File: src/rtl/snake_dir_scheduler_if.sv
// ---------------------------------------------------------------------------
// snake_dir_scheduler_if
//
// Groups the key/control inputs and the direction/timing outputs of the
// snake direction scheduler into a single bundle.
//
//   P_up/P_down/P_left/P_right : one-cycle key pulses from the PS/2 decoder
//   pause                      : one-cycle pulse, toggles RUN/PAUSE
//   game_over                  : level, forces IDLE and flushes the queue
//   dir                        : current snake direction (0 up,1 down,2 left,3 right)
//   move_tick                  : one-cycle pulse, movement engine advances
//   running                    : 1 while the scheduler is in RUN
//   q_count                    : direction FIFO occupancy
//   drop                       : one-cycle pulse, legal key lost (FIFO full)
//
// Modports:
//   master : drives keys/pause/game_over, observes the scheduler outputs
//   slave  : the scheduler itself
// ---------------------------------------------------------------------------
interface snake_dir_scheduler_if #(
    parameter int QDEPTH = 4
);
    localparam int CW = $clog2(QDEPTH) + 1;

    logic          P_up;
    logic          P_down;
    logic          P_left;
    logic          P_right;
    logic          pause;
    logic          game_over;
    logic [1:0]    dir;
    logic          move_tick;
    logic          running;
    logic [CW-1:0] q_count;
    logic          drop;

    modport master (
        output P_up, P_down, P_left, P_right, pause, game_over,
        input  dir, move_tick, running, q_count, drop
    );

    modport slave (
        input  P_up, P_down, P_left, P_right, pause, game_over,
        output dir, move_tick, running, q_count, drop
    );
endinterface

File: src/rtl/snake_dir_scheduler.sv
// ---------------------------------------------------------------------------
// snake_dir_scheduler
//
// Sits between the PS/2 key decoder and the snake movement engine. Key
// pulses are filtered against the most recent direction (reversals and
// repeats are ignored), legal turns are buffered in a small FIFO, and at
// most one buffered turn is applied per move tick. The module also owns
// the move-tick timebase and an IDLE/RUN/PAUSE sequencer.
//
// Ports:
//   clk  : system clock
//   rst  : synchronous, active-high reset
//   bus  : snake_dir_scheduler_if.slave
//          inputs  P_up, P_down, P_left, P_right, pause, game_over
//          outputs dir, move_tick, running, q_count, drop
//
// Parameters:
//   TICK_DIV  : clk cycles per move tick (>= 2)
//   QDEPTH    : direction FIFO depth (power of 2, >= 2)
//   START_DIR : direction loaded on reset / game_over
// ---------------------------------------------------------------------------
module snake_dir_scheduler #(
    parameter int         TICK_DIV  = 5000000,
    parameter int         QDEPTH    = 4,
    parameter logic [1:0] START_DIR = 2'd3
) (
    input  logic                 clk,
    input  logic                 rst,
    snake_dir_scheduler_if.slave bus
);
    localparam int AW    = $clog2(QDEPTH);
    localparam int CW    = AW + 1;
    localparam int CNT_W = (TICK_DIV > 1) ? $clog2(TICK_DIV) : 1;
    localparam logic [CNT_W-1:0] CNT_LAST = CNT_W'(TICK_DIV - 1);
    localparam logic [CW-1:0]    CNT_FULL = CW'(QDEPTH);

    typedef enum logic [1:0] {
        IDLE  = 2'd0,
        RUN   = 2'd1,
        PAUSE = 2'd2
    } state_t;

    state_t state_q, state_d;

    logic [CNT_W-1:0] cnt_q;
    logic [AW-1:0]    wr_ptr_q;
    logic [AW-1:0]    rd_ptr_q;
    logic [CW-1:0]    count_q;
    logic [1:0]       dir_q;
    logic             move_tick_q;
    logic             drop_q;
    logic             running_q;

    // Direction storage; pointers/occupancy are the only state needing reset.
    logic [1:0] mem [QDEPTH];

    logic       key_vld;
    logic [1:0] key;
    logic [1:0] ref_dir;
    logic [AW-1:0] tail_ptr;
    logic       legal;
    logic       full;
    logic       push;
    logic       drop_nxt;
    logic       count_en;
    logic       tick;
    logic       pop;

    // Key decode, legality filter and FIFO/timebase control.
    always_comb begin
        key_vld  = bus.P_up | bus.P_down | bus.P_left | bus.P_right;
        key      = 2'd3;
        if (bus.P_up)
            key = 2'd0;
        else if (bus.P_down)
            key = 2'd1;
        else if (bus.P_left)
            key = 2'd2;

        // Compare against the newest queued turn so a burst of keys chains
        // naturally; with an empty queue the live direction is the reference.
        tail_ptr = wr_ptr_q - AW'(1);
        ref_dir  = (count_q != '0) ? mem[tail_ptr] : dir_q;

        // Opposite directions share bit 1 and differ in bit 0.
        legal = key_vld && (key != ref_dir) &&
                !((key[1] == ref_dir[1]) && (key[0] != ref_dir[0]));

        full     = (count_q == CNT_FULL);
        push     = legal && !bus.game_over && !full;
        drop_nxt = legal && !bus.game_over && full;

        // The counter advances in RUN, and also on the very cycle PAUSE is
        // released, so resume continues from the frozen value without a gap.
        // A pause pulse in RUN freezes the counter on that same cycle.
        count_en = !bus.game_over &&
                   (((state_q == RUN) && !bus.pause) ||
                    ((state_q == PAUSE) && bus.pause));
        tick     = count_en && (cnt_q == CNT_LAST);
        pop      = tick && (count_q != '0);
    end

    // Sequencer next-state.
    always_comb begin
        state_d = state_q;
        if (bus.game_over) begin
            state_d = IDLE;
        end else begin
            unique case (state_q)
                IDLE:    if (legal)     state_d = RUN;
                RUN:     if (bus.pause) state_d = PAUSE;
                PAUSE:   if (bus.pause) state_d = RUN;
                default:                state_d = IDLE;
            endcase
        end
    end

    // Control state register.
    always_ff @(posedge clk) begin
        if (rst) begin
            state_q     <= IDLE;
            cnt_q       <= '0;
            wr_ptr_q    <= '0;
            rd_ptr_q    <= '0;
            count_q     <= '0;
            dir_q       <= START_DIR;
            move_tick_q <= 1'b0;
            drop_q      <= 1'b0;
            running_q   <= 1'b0;
        end else begin
            state_q     <= state_d;
            running_q   <= (state_d == RUN);
            move_tick_q <= tick;
            drop_q      <= drop_nxt;

            if (bus.game_over) begin
                cnt_q    <= '0;
                wr_ptr_q <= '0;
                rd_ptr_q <= '0;
                count_q  <= '0;
                dir_q    <= START_DIR;
            end else begin
                if (state_q == IDLE || tick)
                    cnt_q <= '0;
                else if (count_en)
                    cnt_q <= cnt_q + CNT_W'(1);

                if (push)
                    wr_ptr_q <= wr_ptr_q + AW'(1);
                if (pop) begin
                    rd_ptr_q <= rd_ptr_q + AW'(1);
                    dir_q    <= mem[rd_ptr_q];
                end

                // Simultaneous push and pop leaves occupancy unchanged.
                unique case ({push, pop})
                    2'b10:   count_q <= count_q + CW'(1);
                    2'b01:   count_q <= count_q - CW'(1);
                    default: count_q <= count_q;
                endcase
            end
        end
    end

    // Direction storage write port.
    always_ff @(posedge clk) begin
        if (push)
            mem[wr_ptr_q] <= key;
    end

    assign bus.dir       = dir_q;
    assign bus.move_tick = move_tick_q;
    assign bus.running   = running_q;
    assign bus.q_count   = count_q;
    assign bus.drop      = drop_q;

endmodule

File: src/flat_wrapper.sv
// flat-port wrapper written by rule: the top's interface ports become plain ports
module snake_dir_scheduler_flat 
#(
    parameter int         TICK_DIV  = 5000000,
    parameter int         QDEPTH    = 4,
    parameter logic [1:0] START_DIR = 2'd3
)
  (clk, rst, bus_P_up, bus_P_down, bus_P_left, bus_P_right, bus_pause, bus_game_over, bus_dir, bus_move_tick, bus_running, bus_q_count, bus_drop);
  snake_dir_scheduler_if #(.QDEPTH(QDEPTH)) bus_i ();
  input  logic clk;
  input  logic rst;
  input wire logic [$bits(bus_i.P_up)-1:0] bus_P_up;
  input wire logic [$bits(bus_i.P_down)-1:0] bus_P_down;
  input wire logic [$bits(bus_i.P_left)-1:0] bus_P_left;
  input wire logic [$bits(bus_i.P_right)-1:0] bus_P_right;
  input wire logic [$bits(bus_i.pause)-1:0] bus_pause;
  input wire logic [$bits(bus_i.game_over)-1:0] bus_game_over;
  output wire logic [$bits(bus_i.dir)-1:0] bus_dir;
  output wire logic [$bits(bus_i.move_tick)-1:0] bus_move_tick;
  output wire logic [$bits(bus_i.running)-1:0] bus_running;
  output wire logic [$bits(bus_i.q_count)-1:0] bus_q_count;
  output wire logic [$bits(bus_i.drop)-1:0] bus_drop;
  assign bus_i.P_up = bus_P_up;
  assign bus_i.P_down = bus_P_down;
  assign bus_i.P_left = bus_P_left;
  assign bus_i.P_right = bus_P_right;
  assign bus_i.pause = bus_pause;
  assign bus_i.game_over = bus_game_over;
  assign bus_dir = bus_i.dir;
  assign bus_move_tick = bus_i.move_tick;
  assign bus_running = bus_i.running;
  assign bus_q_count = bus_i.q_count;
  assign bus_drop = bus_i.drop;
  snake_dir_scheduler #(.TICK_DIV(TICK_DIV), .QDEPTH(QDEPTH), .START_DIR(START_DIR)) u_core (.clk(clk), .rst(rst), .bus(bus_i));
endmodule
File: config.mk
export PLATFORM = ihp-sg13g2
export DESIGN_NAME = snake_dir_scheduler_flat
export DESIGN_NICKNAME = d
export VERILOG_FILES = /design/src/rtl/snake_dir_scheduler_if.sv /design/src/rtl/snake_dir_scheduler.sv /design/src/flat_wrapper.sv
export SDC_FILE = /design/constraint.sdc
export NUM_CORES = 1
export LEC_CHECK = 0
export BUFFER_PORTS_ARGS = -buffer_cell sg13g2_buf_2
export CAP_MARGIN = 20
export CORE_AREA = 25 25 155 158
export DETAILED_ROUTE_END_ITERATION = 10
export DIE_AREA = 0 0 180 183
export PLACE_DENSITY_LB_ADDON = 0.3
export SYNTH_ARGS = -nofsm -noshare
export SYNTH_HDL_FRONTEND = slang
export SYNTH_SLANG_ARGS = --single-unit
File: constraint.sdc
create_clock -name clk -period 3.8 [get_ports clk]
set_clock_uncertainty 0.05 [all_clocks]
set_input_delay 1.14 -clock clk [delete_from_list [all_inputs] [get_ports clk]]
set_output_delay 1.14 -clock clk [all_outputs]
set_load 0.01 [all_outputs]
Yosys cells after proc, flatten, opt, wreduce, memory -nomap -nowiden
Memories as Yosys holds them, arrays and structs flattened. A register that Yosys moved wholly into a read port is not among the register bits.
Cells that the tools add are included.
{ "classes": {"add_sub_neg": 6, "eq_ne": 10, "muxes": 12, "bitwise_logic": 3, "n_reduce_logical": 22} }
{ "ops": {"columns": ["op", "n"], "rows": [
  ["adder 23 x 1 -> 23 bit (second input constant)", 1],
  ["equality test 23 bit (second input constant)", 1],
  ["two-way mux 2 bit", 7],
  ["logical AND 1 bit", 11],
  ["equality test 2 x 1 -> 1 bit (second input constant)", 3],
  ["one-hot mux 2 bit (3 select lines)", 1],
  ["one-hot mux 3 bit (2 select lines)", 1],
  ["adder 2 x 1 -> 2 bit (second input constant)", 2],
  ["equality test 2 bit (second input constant)", 2],
  ["zero test 1 bit", 4],
  ["adder 3 x 1 -> 3 bit (second input constant)", 1],
  ["equality test 3 bit (second input constant)", 1],
  ["two-way mux 1 bit", 3],
  ["OR 1 bit", 3],
  ["nonzero test 3 bit", 1],
  ["OR reduction 3 bit", 1],
  ["subtractor 3 x 1 -> 3 bit (second input constant)", 1],
  ["zero test 2 bit", 1],
  ["logical OR 1 bit", 2],
  ["inequality test 2 bit", 1],
  ["nonzero test 2 bit", 1],
  ["OR reduction 2 bit", 1],
  ["subtractor 2 x 1 -> 2 bit (second input constant)", 1],
  ["equality test 1 bit", 1],
  ["inequality test 1 bit", 1]
]} }
{ "totals": {"regBits": 35, "ramBits": 8, "input_bits": 8, "out_inout_bits": 8, "wordCells": 62, "n_memories": 1} }
{ "memory_table": {"columns": ["memory", "words", "width", "rd", "rd_clocked_by_memory_dff", "wr", "line", "text"], "rows": [
  ["u_core.mem", 4, 2, 2, 1, 1, "snake_dir_scheduler.sv:55", "logic [1:0] mem [QDEPTH];"]
]} }

Longest topological paths before layout
Gate-level depths: netlist of run 1.
{ "depth": {"word_depth": 11, "ltp_mapped": 8, "ltp_nobuf": 6} }

Least setup slack after synthesis of run 1
Ideal clock, no wire load.
{ "synth_path": {"kind": "input-to-reg", "start": "input port bus_game_over", "end": "register u_core.rd_ptr_q[0]", "t_arrival_ps": 2012, "required_time_ps": 3628, "setup_slack_ps": 1616, "stages": 8, "cell_sequence": "buf_4 -> nor2_1 -> a22oi_1 -> or4_1 -> buf_1 -> nor2_1 -> xnor2_1 -> nor2_1"} }
{ "synth_between": {"elab_chain_len": 4, "elab_cells_between_ends": 5} }
{ "synth_rtl": {"columns": ["item", "line", "text"], "rows": [
  ["start, declared", "flat_wrapper.sv:17", "input wire logic [$bits(bus_i.game_over)-1:0] bus_game_over;"],
  ["zero test 1 bit", "snake_dir_scheduler.sv:96", "count_en = !bus.game_over &&"],
  ["logical AND 1 bit", "snake_dir_scheduler.sv:96", null],
  ["logical AND 1 bit", "snake_dir_scheduler.sv:99", "tick = count_en && (cnt_q == CNT_LAST);"],
  ["logical AND 1 bit", "snake_dir_scheduler.sv:100", "pop = tick && (count_q != '0);"],
  ["end signal, assigned", "snake_dir_scheduler.sv:151", "rd_ptr_q <= rd_ptr_q + AW'(1);"],
  ["end, declared", "snake_dir_scheduler.sv:47", "logic [AW-1:0] rd_ptr_q;"]
]} }
Several ways; a longest one is shown, not always the timed one.
A chain may end at the register's enable or synchronous reset.

Worst setup path after layout of run 1
{ "layout_path": {"start": "input port bus_pause", "end": "register u_core.cnt_q[8]"} }
{ "layout_between": {"elab_chain_len": 7, "elab_cells_between_ends": 8} }
{ "layout_rtl": {"columns": ["item", "line", "text"], "rows": [
  ["start, declared", "flat_wrapper.sv:16", "input wire logic [$bits(bus_i.pause)-1:0] bus_pause;"],
  ["zero test 1 bit", "snake_dir_scheduler.sv:97", "(((state_q == RUN) && !bus.pause) ||"],
  ["logical AND 1 bit", "snake_dir_scheduler.sv:97", null],
  ["logical OR 1 bit (*)", "snake_dir_scheduler.sv:97", null],
  ["logical AND 1 bit (*)", "snake_dir_scheduler.sv:96", null],
  ["logical AND 1 bit", "snake_dir_scheduler.sv:99", null],
  ["logical OR 1 bit", "snake_dir_scheduler.sv:143", "if (state_q == IDLE || tick)"],
  ["OR reduction 3 bit (no line)", null, null],
  ["end signal, assigned", "snake_dir_scheduler.sv:146", "cnt_q <= cnt_q + CNT_W'(1);"],
  ["end, declared", "snake_dir_scheduler.sv:45", "logic [CNT_W-1:0] cnt_q;"]
]} }
Every way passes the cells marked *; elsewhere a longest branch is shown, timed or not.

==> metrics.sh, run 1 <==
GRT_PASS1_WL_UM=9930
DETAILROUTE.VIA_COUNT=1573
GRT_ANTENNA_BEFORE_REPAIR=0
DRV_FANOUT=0
PIN_COUNT_OF_THE_BIGGEST_NET_ENTERING_GLOBAL_ROUTING=9
CTS_REPAIR_RESIZE_COUNT=0
POST_SYNTH_NUM_CELL_TYPES=33
R2R_END='u_core.mem[2][1]$_DFFE_PP_'
PLACEMENT.SETUP.WORST_SLACK_PS=1280
CLKSINKCOUNT=44
CTS-BUFFERS-INSERTED=9
POST_DRT_VIA_CELL_RATIO=5.35
DETAIL_ROUTE.DRC_VIOLATIONS=0
PEAKVDDDROP_uV=1780
NNETSFINAL=300
REPORT.FINAL.SETUP_VIOL=0
STARTPOINT_TO_ENDPOINT_CLASS_OF_THE_CRITICAL_PATH='input pin to register'
CHIPHEIGHT_UM=183
COUNT_OF_MAXIMUM_CAPACITANCE_VIOLATIONS=0
MAX_SLEW.WORST_PIN.SLEW_PS=324
HTREE_LEVELS=3
FINAL_LAYOUT_SIZE_SUFFIX_GT1_SHARE_PCT=11.6
FIRST_GLOBAL_VIAS=1586
PLACE.PORT_BUFFERS=15
REG2REG_DEPTH=7
FLOORPLAN.ROWS=34
SETUP_WS_PS=1550
HOLD_VIOL=0
CTS_SETUP_BUFFERS=0
FINALWEIGHTEDCONGESTION=0.458
GR-TOTAL-OVERFLOW=0
PROPORTION_OF_SYNTHESIZED_CHIP_AREA_IN_SEQUENTIAL_CELLS_PCT=52.2
SYN_STD_CELL_AREA_UM2=4130
CLK_LATENCY_PS=230
HOLD_CLASS='register to register'
WL_METAL3_UM=2740
CTS_HOLD_REPAIR.BUFFERS=0
DIE_W_UM=180
TIMING_MAX_TRANSITION_VIOLATIONS_FINAL=0
CRITICAL_PATH_REQUIRED_PS=3870
TOTALWIRELENGTH_UM=6140
OUTCOME='completed'
ANTENNA_LEFT=0
CRITICAL_REGISTER_TO_REGISTER_PATH_STARTPOINT='u_core.bus.q_count[1]$_SDFFE_PP0P_'
FLOW.AREA_GROWTH_FROM_SYNTHESIS_PCT=14.1
N_TAP_CELL=0
ROUTED_WIRE_LENGTH_PER_INSTANCE_UM=20.9
CRIT_PATH_MAX_FANOUT=8
SYNTH.FF_LATCH_COUNT=44
TRITONCTS='done'
SYNTH_CELLS=224
HOLD_END='u_core.bus.drop$_SDFF_PP0_'
AREA_OF_THE_CORE_UM2=16600
CTS-ROOT-TO-SINK-BUFFERS=2
CTS_ROOT_BUF='sg13g2_buf_4'
DRT-METAL2-WL_UM=3360
PATH_CLK_SLEW_PS=50
AVGSYNTHCELLAREA_UM2=18.5
HOLD_PATH.STARTPOINT='u_core.bus.q_count[1]$_SDFFE_PP0P_'
DIEAREA_UM2=32900
POWER_DENSITY_nW_PER_UM2=188
IO_PINS=16
WORSTPATHARRIVAL_PS=2310
DR.FIRST_ITER.DRC_COUNT=56
WORST_SETUP_PATH_START_KIND='input pin'
FIRSTDRTPASSITERS=4
TIMING.HOLD.WORST_PATH_DEPTH=1
DPL.HPWL_UM=4810
ANTENNA_CELLS_INSERTED=0
CRIT_PATH_END_KIND='register'
SYNTHFLOPTYPE='sg13g2_dfrbpq_1'
SYNTH_WARNINGS=1
CLOCK.FMAX_MHz=445
RSZ0062_AT_GRT='no'
TOTALNEGATIVESETUPSLACK_PS=0
INITIAL_UTILIZATION_PCT=24.9
GRT.TOTAL_USAGE_PCT=2.68
TIMING.FINAL.CRIT_SHARE_PCT=59.1
TIGHTEST_SLEW_MARGIN_RELATIVE_TO_THE_LIMIT_PCT=87.1
TOTAL_LEAKAGE_POWER_uW=0.751
R2R_SLACK_PS=2160
METAL4_WIRELENGTH_UM=39
PERIOD_MINUS_SLACK_PS=2250
power by group:
part | switching, µW | internal (µW) | total [µW]
clock network | 105 | 90.2 | 196
logic | 21.8 | 20.2 | 41.9
registers | 7.05 | 639 | 646
total | 134 | 750 | 885
cell usage after synthesis (4+ instances only):
cell | instances | area, µm²
sg13g2_nor4_2 | 4 | 87.1
sg13g2_nand2_1 | 15 | 109
sg13g2_dfrbpq_1 | 44 | 2160
sg13g2_inv_1 | 6 | 32.7
sg13g2_mux2_1 | 10 | 181
sg13g2_and2_1 | 7 | 63.5
sg13g2_xor2_1 | 18 | 261
sg13g2_xnor2_1 | 10 | 145
sg13g2_nor2_1 | 46 | 334
sg13g2_nand4_1 | 7 | 76.2
sg13g2_o21ai_1 | 4 | 36.3
sg13g2_or2_1 | 4 | 36.3
sg13g2_nor2b_1 | 5 | 45.4
sg13g2_nand3_1 | 9 | 81.6
kinds of logic after synthesis:
group / Yosys count / synth area share (%)
AO/OA/AOI/OAI: 13 / 3.33
XOR/XNOR: 28 / 9.83
buffers and inverters: 11 / 1.93
flip-flops: 44 / 52.2
multiplexers: 15 / 8.12
other: 1 / 0.176
AND/OR/NAND/NOR: 112 / 24.5
layout make-up:
| cell class | count | area (µm²) |
|---|---|---|
| flip-flops and latches | 44 | 2160 |
| fillers | 1138 | 11900 |
| tie cells | 44 | 319 |
| repair buffers | 19 | 165 |
| multi-input cells | 168 | 1890 |
| inverters | 6 | 32.7 |
| clock buffers | 9 | 131 |
| clock inverters | 4 | 21.8 |
through the flow:
stage	std cells	area [µm²]	utilization (%)	total power (µW)	hold slack, ps
floorplan	267	4450	-	685	249
global placement	281	4560	27.5	696	256
detailed placement	281	4560	27.5	697	255
CTS	294	4720	28.4	893	269
global route	294	4720	28.4	917	301
finish	294	4720	28.4	885	272
cells in the final DEF (no fill, tap or decap), drive strengths merged:
cell	count
a21oi	3
or2	4
a221oi	2
o21ai	4
xnor2	10
nand2	15
buf	28
nand2b	2
a21o	1
and3	1
a22oi	3
dfrbpq	44
nand4	7
nor4	6
mux2	12
nor2b	6
nor3	5
nor2	47
tiehi	44
xor2	18
nand3b	1
and2	7
inv	10
nand3	9
mux4	3
or4	2
flip-flops by register name (all words and copies together) (netlist names):
name / count
u_core.wr_ptr_q: 2
u_core.bus.q_count: 3
u_core.bus.move_tick: 1
u_core.mem: 8
u_core.bus.dir: 2
u_core.cnt_q: 23
u_core.rd_ptr_q: 2
u_core.bus.drop: 1
u_core.state_q: 2
metal layers:
layer	part of all wire [%]	global-route usage, %
Metal2	55	6.51
Metal3	45	4.45
Metal4	0.64	0
Metal5	0	0
critical path, stage by stage:
cell             delay, ps
sg13g2_buf_2            70
sg13g2_nor2b_1         120
sg13g2_a22oi_1         150
sg13g2_or4_1           350
sg13g2_nand2b_1        190
sg13g2_buf_1           210
sg13g2_nor2_1           70
how the worst max path moves through the flow:
| stage | start | to | slack, ps |
|---|---|---|---|
| after CTS | bus_pause | u_core.cnt_q[6]$_SDFFE_PP0P_ | 1540 |
| after floorplan | bus_game_over | u_core.rd_ptr_q[0]$_SDFFE_PP0P_ | 1620 |
| final | bus_pause | u_core.cnt_q[8]$_SDFFE_PP0P_ | 1550 |
| after detailed placement | bus_pause | u_core.cnt_q[6]$_SDFFE_PP0P_ | 1280 |
| after global placement | bus_pause | u_core.cnt_q[22]$_SDFFE_PP0P_ | 1300 |
| after global routing | bus_pause | u_core.cnt_q[20]$_SDFFE_PP0P_ | 1420 |
(Power assumes the default switching activity.)
==> run 2: changes to the inputs <==
- clock period: 3.8 -> 2 ns (I/O delays scaled with it)
==> run 2 against run 1 <==
- sequential share of layout area down 0.35 points
- critical path depth is 1 lower
- worst hold slack about the same
- register-to-register slack got worse by 1800 ps
- utilization is 0.22 points higher
- final area is 0.77% higher
- routed wire length rose by 2.4%
- sequential cell count is the same
- sequential power increased by 90%
- die area stayed put
- clock power increased by 91%
- final cell count increased by 1.7%
- critical path type is now register to register
- largest cell class unchanged
- highest routed layer unchanged
==> metrics.sh, run 2 (synthesized netlist as in run 1, its figures left out) <==
DIE_W_UM=180  # unchanged
CHIPHEIGHT_UM=183  # unchanged
COUNT_OF_MAXIMUM_CAPACITANCE_VIOLATIONS=0  # unchanged
INITIAL_UTILIZATION_PCT=24.9  # unchanged
PLACEMENT.SETUP.WORST_SLACK_PS=155  # was 1280 ps
GRT_PASS1_WL_UM=9990  # was 9930 µm
TIMING_MAX_TRANSITION_VIOLATIONS_FINAL=0  # unchanged
CLKSINKCOUNT=44  # unchanged
WORST_SETUP_PATH_START_KIND='register'  # was input pin
PATH_CLK_SLEW_PS=50  # about the same
FINALWEIGHTEDCONGESTION=0.455  # was 0.458
PIN_COUNT_OF_THE_BIGGEST_NET_ENTERING_GLOBAL_ROUTING=9  # unchanged
STARTPOINT_TO_ENDPOINT_CLASS_OF_THE_CRITICAL_PATH='register to register'  # was input pin to register
AREA_OF_THE_CORE_UM2=16600  # unchanged
GRT_ANTENNA_BEFORE_REPAIR=0  # unchanged
TOTAL_LEAKAGE_POWER_uW=0.748  # was 0.751 µW
FINAL_LAYOUT_SIZE_SUFFIX_GT1_SHARE_PCT=11.4  # was 11.6%
CTS_ROOT_BUF='sg13g2_buf_4'  # unchanged
DETAIL_ROUTE.DRC_VIOLATIONS=0  # unchanged
POWER_DENSITY_nW_PER_UM2=354  # was 188 nW/µm²
LARGEST_REGISTER_FFS=23  # unchanged
REPORT.POWER.TOTAL_uW=1680  # was 885 µW
FLOW.AREA_GROWTH_FROM_SYNTHESIS_PCT=15.0  # was 14.1%
TIMING.FINAL.CRIT_SHARE_PCT=80.7
TRITONCTS='done'  # unchanged
CRITICAL_PATH_REQUIRED_PS=2070  # was 3870 ps
TIGHTEST_SLEW_MARGIN_RELATIVE_TO_THE_LIMIT_PCT=88.8  # was 87.1%
REPORT.FINAL.SETUP_VIOL=0  # unchanged
CTS_SETUP_BUFFERS=0  # unchanged
RSZ0062_AT_GRT='no'  # unchanged
DIEAREA_UM2=32900  # unchanged
CTS-ROOT-TO-SINK-BUFFERS=2  # unchanged
TOTALNEGATIVESETUPSLACK_PS=0  # unchanged
CTS_HOLD_REPAIR.BUFFERS=0  # unchanged
POST_DRT_VIA_CELL_RATIO=5.26  # was 5.35
ROUTED_WIRE_LENGTH_PER_INSTANCE_UM=21.0  # was 20.9 µm
CTS-BUFFERS-INSERTED=9  # unchanged
FLOORPLAN.ROWS=34  # unchanged
HOLD_CLASS='register to register'  # unchanged
PERIOD_MINUS_SLACK_PS=1610
TOTALWIRELENGTH_UM=6290  # was 6140 µm
DRV_FANOUT=0  # unchanged
WHS_PS=272  # about the same
DR.FIRST_ITER.DRC_COUNT=82  # was 56
HOLD_VIOL=0  # unchanged
HTREE_LEVELS=3  # unchanged
CRIT_PATH_MAX_FANOUT=6  # was 8
N_TAP_CELL=0  # unchanged
LAYOUT_COMMON_CELLS='46 x sg13g2_nor2_1, 44 x sg13g2_dfrbpq_1, 44 x sg13g2_tiehi'  # unchanged
CTS_REPAIR_RESIZE_COUNT=0  # unchanged
IO_PINS=16  # unchanged
NNETSFINAL=305  # was 300
OUTCOME='completed'  # unchanged
CLOCK.FMAX_MHz=620
REGMOSTFLOPS='u_core.cnt_q'  # unchanged
SETUP_WS_PS=386  # was 1550 ps
GR-TOTAL-OVERFLOW=0  # unchanged
LAYOUT.CELLS.MOST_COMMON='sg13g2_nor2_1'  # unchanged
FINALCOREUTILIZATION_PCT=28.6  # was 28.4%
FILL_CELL_INSTANCE_COUNT_OF_THE_FINAL_LAYOUT=1134  # was 1,138
ANTENNA_LEFT=0  # unchanged
DETAILROUTE.VIA_COUNT=1572  # was 1,573
CRIT_PATH_END_KIND='register'  # unchanged
PLACE.PORT_BUFFERS=15  # unchanged
ANTENNA_CELLS_INSERTED=0  # unchanged
CLK_LATENCY_PS=230  # about the same
MAX_SLEW.WORST_PIN.SLEW_PS=281  # was 324 ps
FIRSTDRTPASSITERS=4  # unchanged
GRT.TOTAL_USAGE_PCT=2.69  # was 2.68%
FIRST_GLOBAL_VIAS=1640  # was 1,586
PEAKVDDDROP_uV=3620  # was 1780 µV
DPL.HPWL_UM=4920  # was 4810 µm
WORSTPATHARRIVAL_PS=1680  # was 2310 ps
run 2: changes by cell type in the layout (fill, tap and decap cells not counted):
cell / change
sg13g2_buf_1: +5
run 2: power breakdown:
part           switching, µW  internal [µW]
combinational           41.2           39.1
sequential              12.1           1210
clock                    203            171
total                    257           1430
run 2: path summary, 6_finish.rpt:
check / start / to / slack (ps) / depth (start not counted)
setup / recovery: u_core.bus.q_count[0]$_SDFFE_PP0P_ / u_core.mem[2][1]$_DFFE_PP_ / 390 / 6
hold / removal: u_core.mem[3][0]$_DFFE_PP_ / u_core.mem[3][0]$_DFFE_PP_ / 270 / 1
hold reg to reg: u_core.mem[3][0]$_DFFE_PP_ / u_core.mem[3][0]$_DFFE_PP_ / 270 / 1
setup reg to reg: u_core.bus.q_count[0]$_SDFFE_PP0P_ / u_core.mem[2][1]$_DFFE_PP_ / 390 / 6
run 2: through the flow:
stage,std cells,cell area (µm²)
floorplan,267,4450
global placement,286,4600
finish,299,4750
detailed placement,286,4600
CTS,299,4750
global route,299,4750
run 2: critical path: stages (launching register included):
cell             delay [ps]
sg13g2_dfrbpq_1         230
sg13g2_nor3_2           240
sg13g2_mux2_1           220
sg13g2_mux2_2           180
sg13g2_nor3_2           210
sg13g2_and3_1           200
sg13g2_mux2_2           180
run 2: cell type report:
| type | instances | area, µm² | share of cell area (%) |
|---|---|---|---|
| flip-flops and latches | 44 | 2160 | 45.4 |
| multi-input cells | 168 | 1890 | 39.8 |
| tie cells | 44 | 319 | 6.72 |
| repair buffers | 24 | 201 | 4.24 |
| clock buffers | 9 | 131 | 2.75 |
| inverters | 6 | 32.7 | 0.687 |
| clock inverters | 4 | 21.8 | 0.458 |
run 2: routing by layer:
layer	vias to the layer above	wire (µm)	part of all wire, %	GRT usage, %
Metal3	10	2780	44	4.44
Metal2	656	3490	56	6.56
Metal4	0	14	0.22	0
Metal5	-	0	0	0
Metal1	906	-	-	-
==> run 3: changes to the inputs <==
- clock period: 2 -> 1.3 ns (I/O delays scaled with it)
==> run 3 against run 2 <==
- the flow now finishes with violations (negative setup slack)
- power grew 60%
- maximum frequency grew 14%
- final cell count grew 23%
- die area is the same
- count of clock-buffer cells in the layout grew 3
- via count grew 13%
- highest routed layer unchanged
- sequential cell count is the same
- global-route usage grew 0.48 points
- final area grew 19%
- non-clock buffer count grew 67
- critical path depth grew 1
==> metrics.sh, run 3 (synthesized netlist as in run 1, its figures left out) <==
OUTCOME='complete, but fails checks'  # was completed
FAILED_CHECKS='negative setup slack'
METAL2_USAGE_PCT=7.96  # was 6.56%
ANTENNA_LEFT=0  # unchanged
GR-TOTAL-OVERFLOW=0  # unchanged
R2R_END='u_core.bus.q_count[1]$_SDFFE_PP0P_'  # was u_core.mem[2][1]$_DFFE_PP_
REG2REG_DEPTH=7  # was 6
PLACEMENT.SETUP.WORST_SLACK_PS=-176  # was 155 ps
CLKSINKCOUNT=44  # unchanged
GLOBALROUTEMETAL4UTIL_PCT=0  # unchanged
SLOWEST_DELAY_PS=220  # was 240 ps
INITIAL_UTILIZATION_PCT=24.9  # unchanged
PIN_COUNT_OF_THE_BIGGEST_NET_ENTERING_GLOBAL_ROUTING=9  # unchanged
TRITONCTS='done'  # unchanged
LAYOUT.CELLS.MOST_COMMON='sg13g2_buf_1'  # was sg13g2_nor2_1
NNETSFINAL=372  # was 305
HOLD_PATH.STARTPOINT='rst'  # was u_core.mem[3][0]$_DFFE_PP_
PLACE.PORT_BUFFERS=15  # unchanged
DETAIL_ROUTE.DRC_VIOLATIONS=0  # unchanged
PATH_CLK_SLEW_PS=50  # about the same
PLACEMENT.CELL_AREA_UM2=5200  # was 4600 µm²
CTS_ROOT_BUF='sg13g2_buf_4'  # unchanged
CRIT_PATH_END_KIND='register'  # unchanged
ROUTING_USAGE_ON_METAL3_PCT=5.06  # was 4.44%
LIST_OF_CELLS_TRAVERSED_BY_THE_CRITICAL_PATH='mux4_1 -> mux2_1 -> mux2_2 -> buf_2 -> nor2_2 -> mux2_1 -> a221oi_1'  # was nor3_2 -> mux2_1 -> mux2_2 -> nor3_2 -> and3_1 -> mux2_2
CTS-BUFFERS-INSERTED=9  # unchanged
REGMOSTFLOPS='u_core.cnt_q'  # unchanged
PEAKVDDDROP_uV=6190  # was 3620 µV
TOTALWIRELENGTH_UM=7190  # was 6290 µm
FIRST_GLOBAL_VIAS=1948  # was 1,640
CRITICAL_PATH_REQUIRED_PS=1350  # was 2070 ps
DRV_FANOUT=0  # unchanged
WORSTPATHARRIVAL_PS=1470  # was 1680 ps
DPL.HPWL_UM=5470  # was 4920 µm
CPMAXSTAGEDELAYCELL='sg13g2_mux4_1'  # was sg13g2_nor3_2
GRT.TOTAL_USAGE_PCT=3.17  # was 2.69%
TIGHTEST_SLEW_MARGIN_RELATIVE_TO_THE_LIMIT_PCT=93.0  # was 88.8%
CLOCK.FMAX_MHz=708  # was 620 MHz
LAYOUT_COMMON_CELLS='59 x sg13g2_buf_1, 44 x sg13g2_tiehi, 34 x sg13g2_dfrbpq_1'  # was 46 x sg13g2_nor2_1, 44 x sg13g2_dfrbpq_1, 44 x sg13g2_tiehi
LARGEST_REGISTER_FFS=23  # unchanged
WORST-PATH-BUF-INV=1  # was 0
GRT_PASS1_WL_UM=11700  # was 9990 µm
GRT_ANTENNA_BEFORE_REPAIR=0  # unchanged
STARTPOINT_TO_ENDPOINT_CLASS_OF_THE_CRITICAL_PATH='register to register'  # unchanged
CRITICAL_REGISTER_TO_REGISTER_PATH_STARTPOINT='u_core.wr_ptr_q[1]$_SDFFE_PP0P_'  # was u_core.bus.q_count[0]$_SDFFE_PP0P_
DR.FIRST_ITER.DRC_COUNT=88  # was 82
AREA_OF_THE_CORE_UM2=16600  # unchanged
TIMING.HOLD.WORST_PATH_DEPTH=2  # was 1
FLOORPLAN.ROWS=34  # unchanged
CRIT_PATH_MAX_FANOUT=4  # was 6
HOLD_CLASS='input pin to register'  # was register to register
REPORT.FINAL.SETUP_VIOL=14  # was 0
PERIOD_MINUS_SLACK_PS=1410  # was 1610 ps
CHIPHEIGHT_UM=183  # unchanged
SETUP_WS_PS=-113  # was 386 ps
R2R_SLACK_PS=-110  # was 390 ps
CPMOSTUSEDCELL='sg13g2_mux2_1'
DESIGN_AREA_UM2=5640  # was 4750 µm²
FILL_CELL_INSTANCE_COUNT_OF_THE_FINAL_LAYOUT=1111  # was 1,134
MAX_SLEW.WORST_PIN.SLEW_PS=174  # was 281 ps
FIRSTDRTPASSITERS=4  # unchanged
POST_DRT_VIA_CELL_RATIO=4.79  # was 5.26
ANTENNA_CELLS_INSERTED=0  # unchanged
CLK_LATENCY_PS=240  # was 230 ps
CTS-ROOT-TO-SINK-BUFFERS=2  # unchanged
RSZ0062_AT_GRT='yes'  # was no
WORST_SETUP_PATH_START_KIND='register'  # unchanged
CP-STARTPOINT='u_core.wr_ptr_q[1]$_SDFFE_PP0P_'  # was u_core.bus.q_count[0]$_SDFFE_PP0P_
TIMING.FINAL.CRIT_SHARE_PCT=109  # was 80.7%
DIE_W_UM=180  # unchanged
HOLD_VIOL=0  # unchanged
GRT.BUSIEST_LAYER='Metal2'  # unchanged
ROUTED_WIRE_LENGTH_PER_INSTANCE_UM=19.5  # was 21.0 µm
HOLD_END='u_core.state_q[0]$_SDFF_PP0_'  # was u_core.mem[3][0]$_DFFE_PP_
DETAILROUTE.VIA_COUNT=1769  # was 1,572
FLOW.AREA_GROWTH_FROM_SYNTHESIS_PCT=36.4  # was 15.0%
TIMING_MAX_TRANSITION_VIOLATIONS_FINAL=0  # unchanged
N_TAP_CELL=0  # unchanged
FINAL_LAYOUT_SIZE_SUFFIX_GT1_SHARE_PCT=27.4  # was 11.4%
IO_PINS=16  # unchanged
FINALWEIGHTEDCONGESTION=0.459  # was 0.455
POWER_DENSITY_nW_PER_UM2=478  # was 354 nW/µm²
HTREE_LEVELS=3  # unchanged
TOTAL_LEAKAGE_POWER_uW=0.703  # was 0.748 µW
DIEAREA_UM2=32900  # unchanged
COUNT_OF_MAXIMUM_CAPACITANCE_VIOLATIONS=0  # unchanged
CRITICAL_PATH.TOP_DELAY_FAMILY='multiplexers'  # was simple AND/OR/NAND/NOR gates
==> run 3: changes by cell type in the layout (fill, tap and decap cells not counted), sizes merged <==
cell,change
buf,+70
==> run 3: cell type report <==
class	count	area [µm²]	area share [%]
Clock buffer	12	152	2.70
Inverter	6	32.7	0.579
Multi-Input combinational cell	168	2030	36.1
Tie cell	44	319	5.66
Sequential cell	44	2170	38.6
Clock inverter	4	21.8	0.386
Timing Repair Buffer	91	904	16.0
==> run 3: timing repair <==
action,4_1_cts,5_1_grt
hold buffers,0,0
resized for setup,13,20
pin swaps,16,27
setup buffers,7,5
setup endpoints to repair,27,41
==> run 3: worst reg2reg max path: stages (launching register included) <==
cell,delay (ps)
sg13g2_dfrbpq_2,200
sg13g2_mux4_1,220
sg13g2_mux2_1,140
sg13g2_mux2_2,170
sg13g2_buf_2,90
sg13g2_nor2_2,90
sg13g2_mux2_1,180
sg13g2_a221oi_1,130
==> run 3: report_power, final <==
group          switching (µW)  total (µW)  internal [µW]
clock                     339         629            290
combinational            83.6         178           94.1
sequential               16.4        1890           1870
==> run 3: worst max path at each step <==
| stage | to | slack, ps | cells past startpoint |
|---|---|---|---|
| final | u_core.bus.q_count[1]$_SDFFE_PP0P_ | -110 | 7 |
| after global routing | u_core.bus.q_count[1]$_SDFFE_PP0P_ | -210 | 7 |
| after CTS | u_core.bus.q_count[1]$_SDFFE_PP0P_ | -140 | 7 |
| after detailed placement | u_core.bus.dir[0]$_SDFFE_PP1P_ | -180 | 7 |
| after global placement | u_core.rd_ptr_q[0]$_SDFFE_PP0P_ | -160 | 7 |
| after floorplan | u_core.mem[2][1]$_DFFE_PP_ | -120 | 6 |
==> run 3: stage by stage <==
| stage | std cells | total power (µW) | utilization, % | TNS [ps] | hold slack [ps] |
|---|---|---|---|---|---|
| 2_1_floorplan | 267 | 2010 | - | -2140 | 248 |
| 3_3_place_gp | 343 | 2070 | 31.3 | -4040 | 264 |
| 3_5_place_dp | 343 | 2070 | 31.3 | -4710 | 264 |
| 4_1_cts | 365 | 2710 | 33.0 | -995 | 248 |
| 5_1_grt | 369 | 2790 | 34.0 | -3710 | 234 |
| 6_report | 369 | 2690 | 34.0 | -807 | 254 |
==> run 3: per-layer routing <==
metal	vias up	wire length [µm]
Metal5	-	0
Metal2	721	4040
Metal4	0	14
Metal1	1040	-
Metal3	8	3140
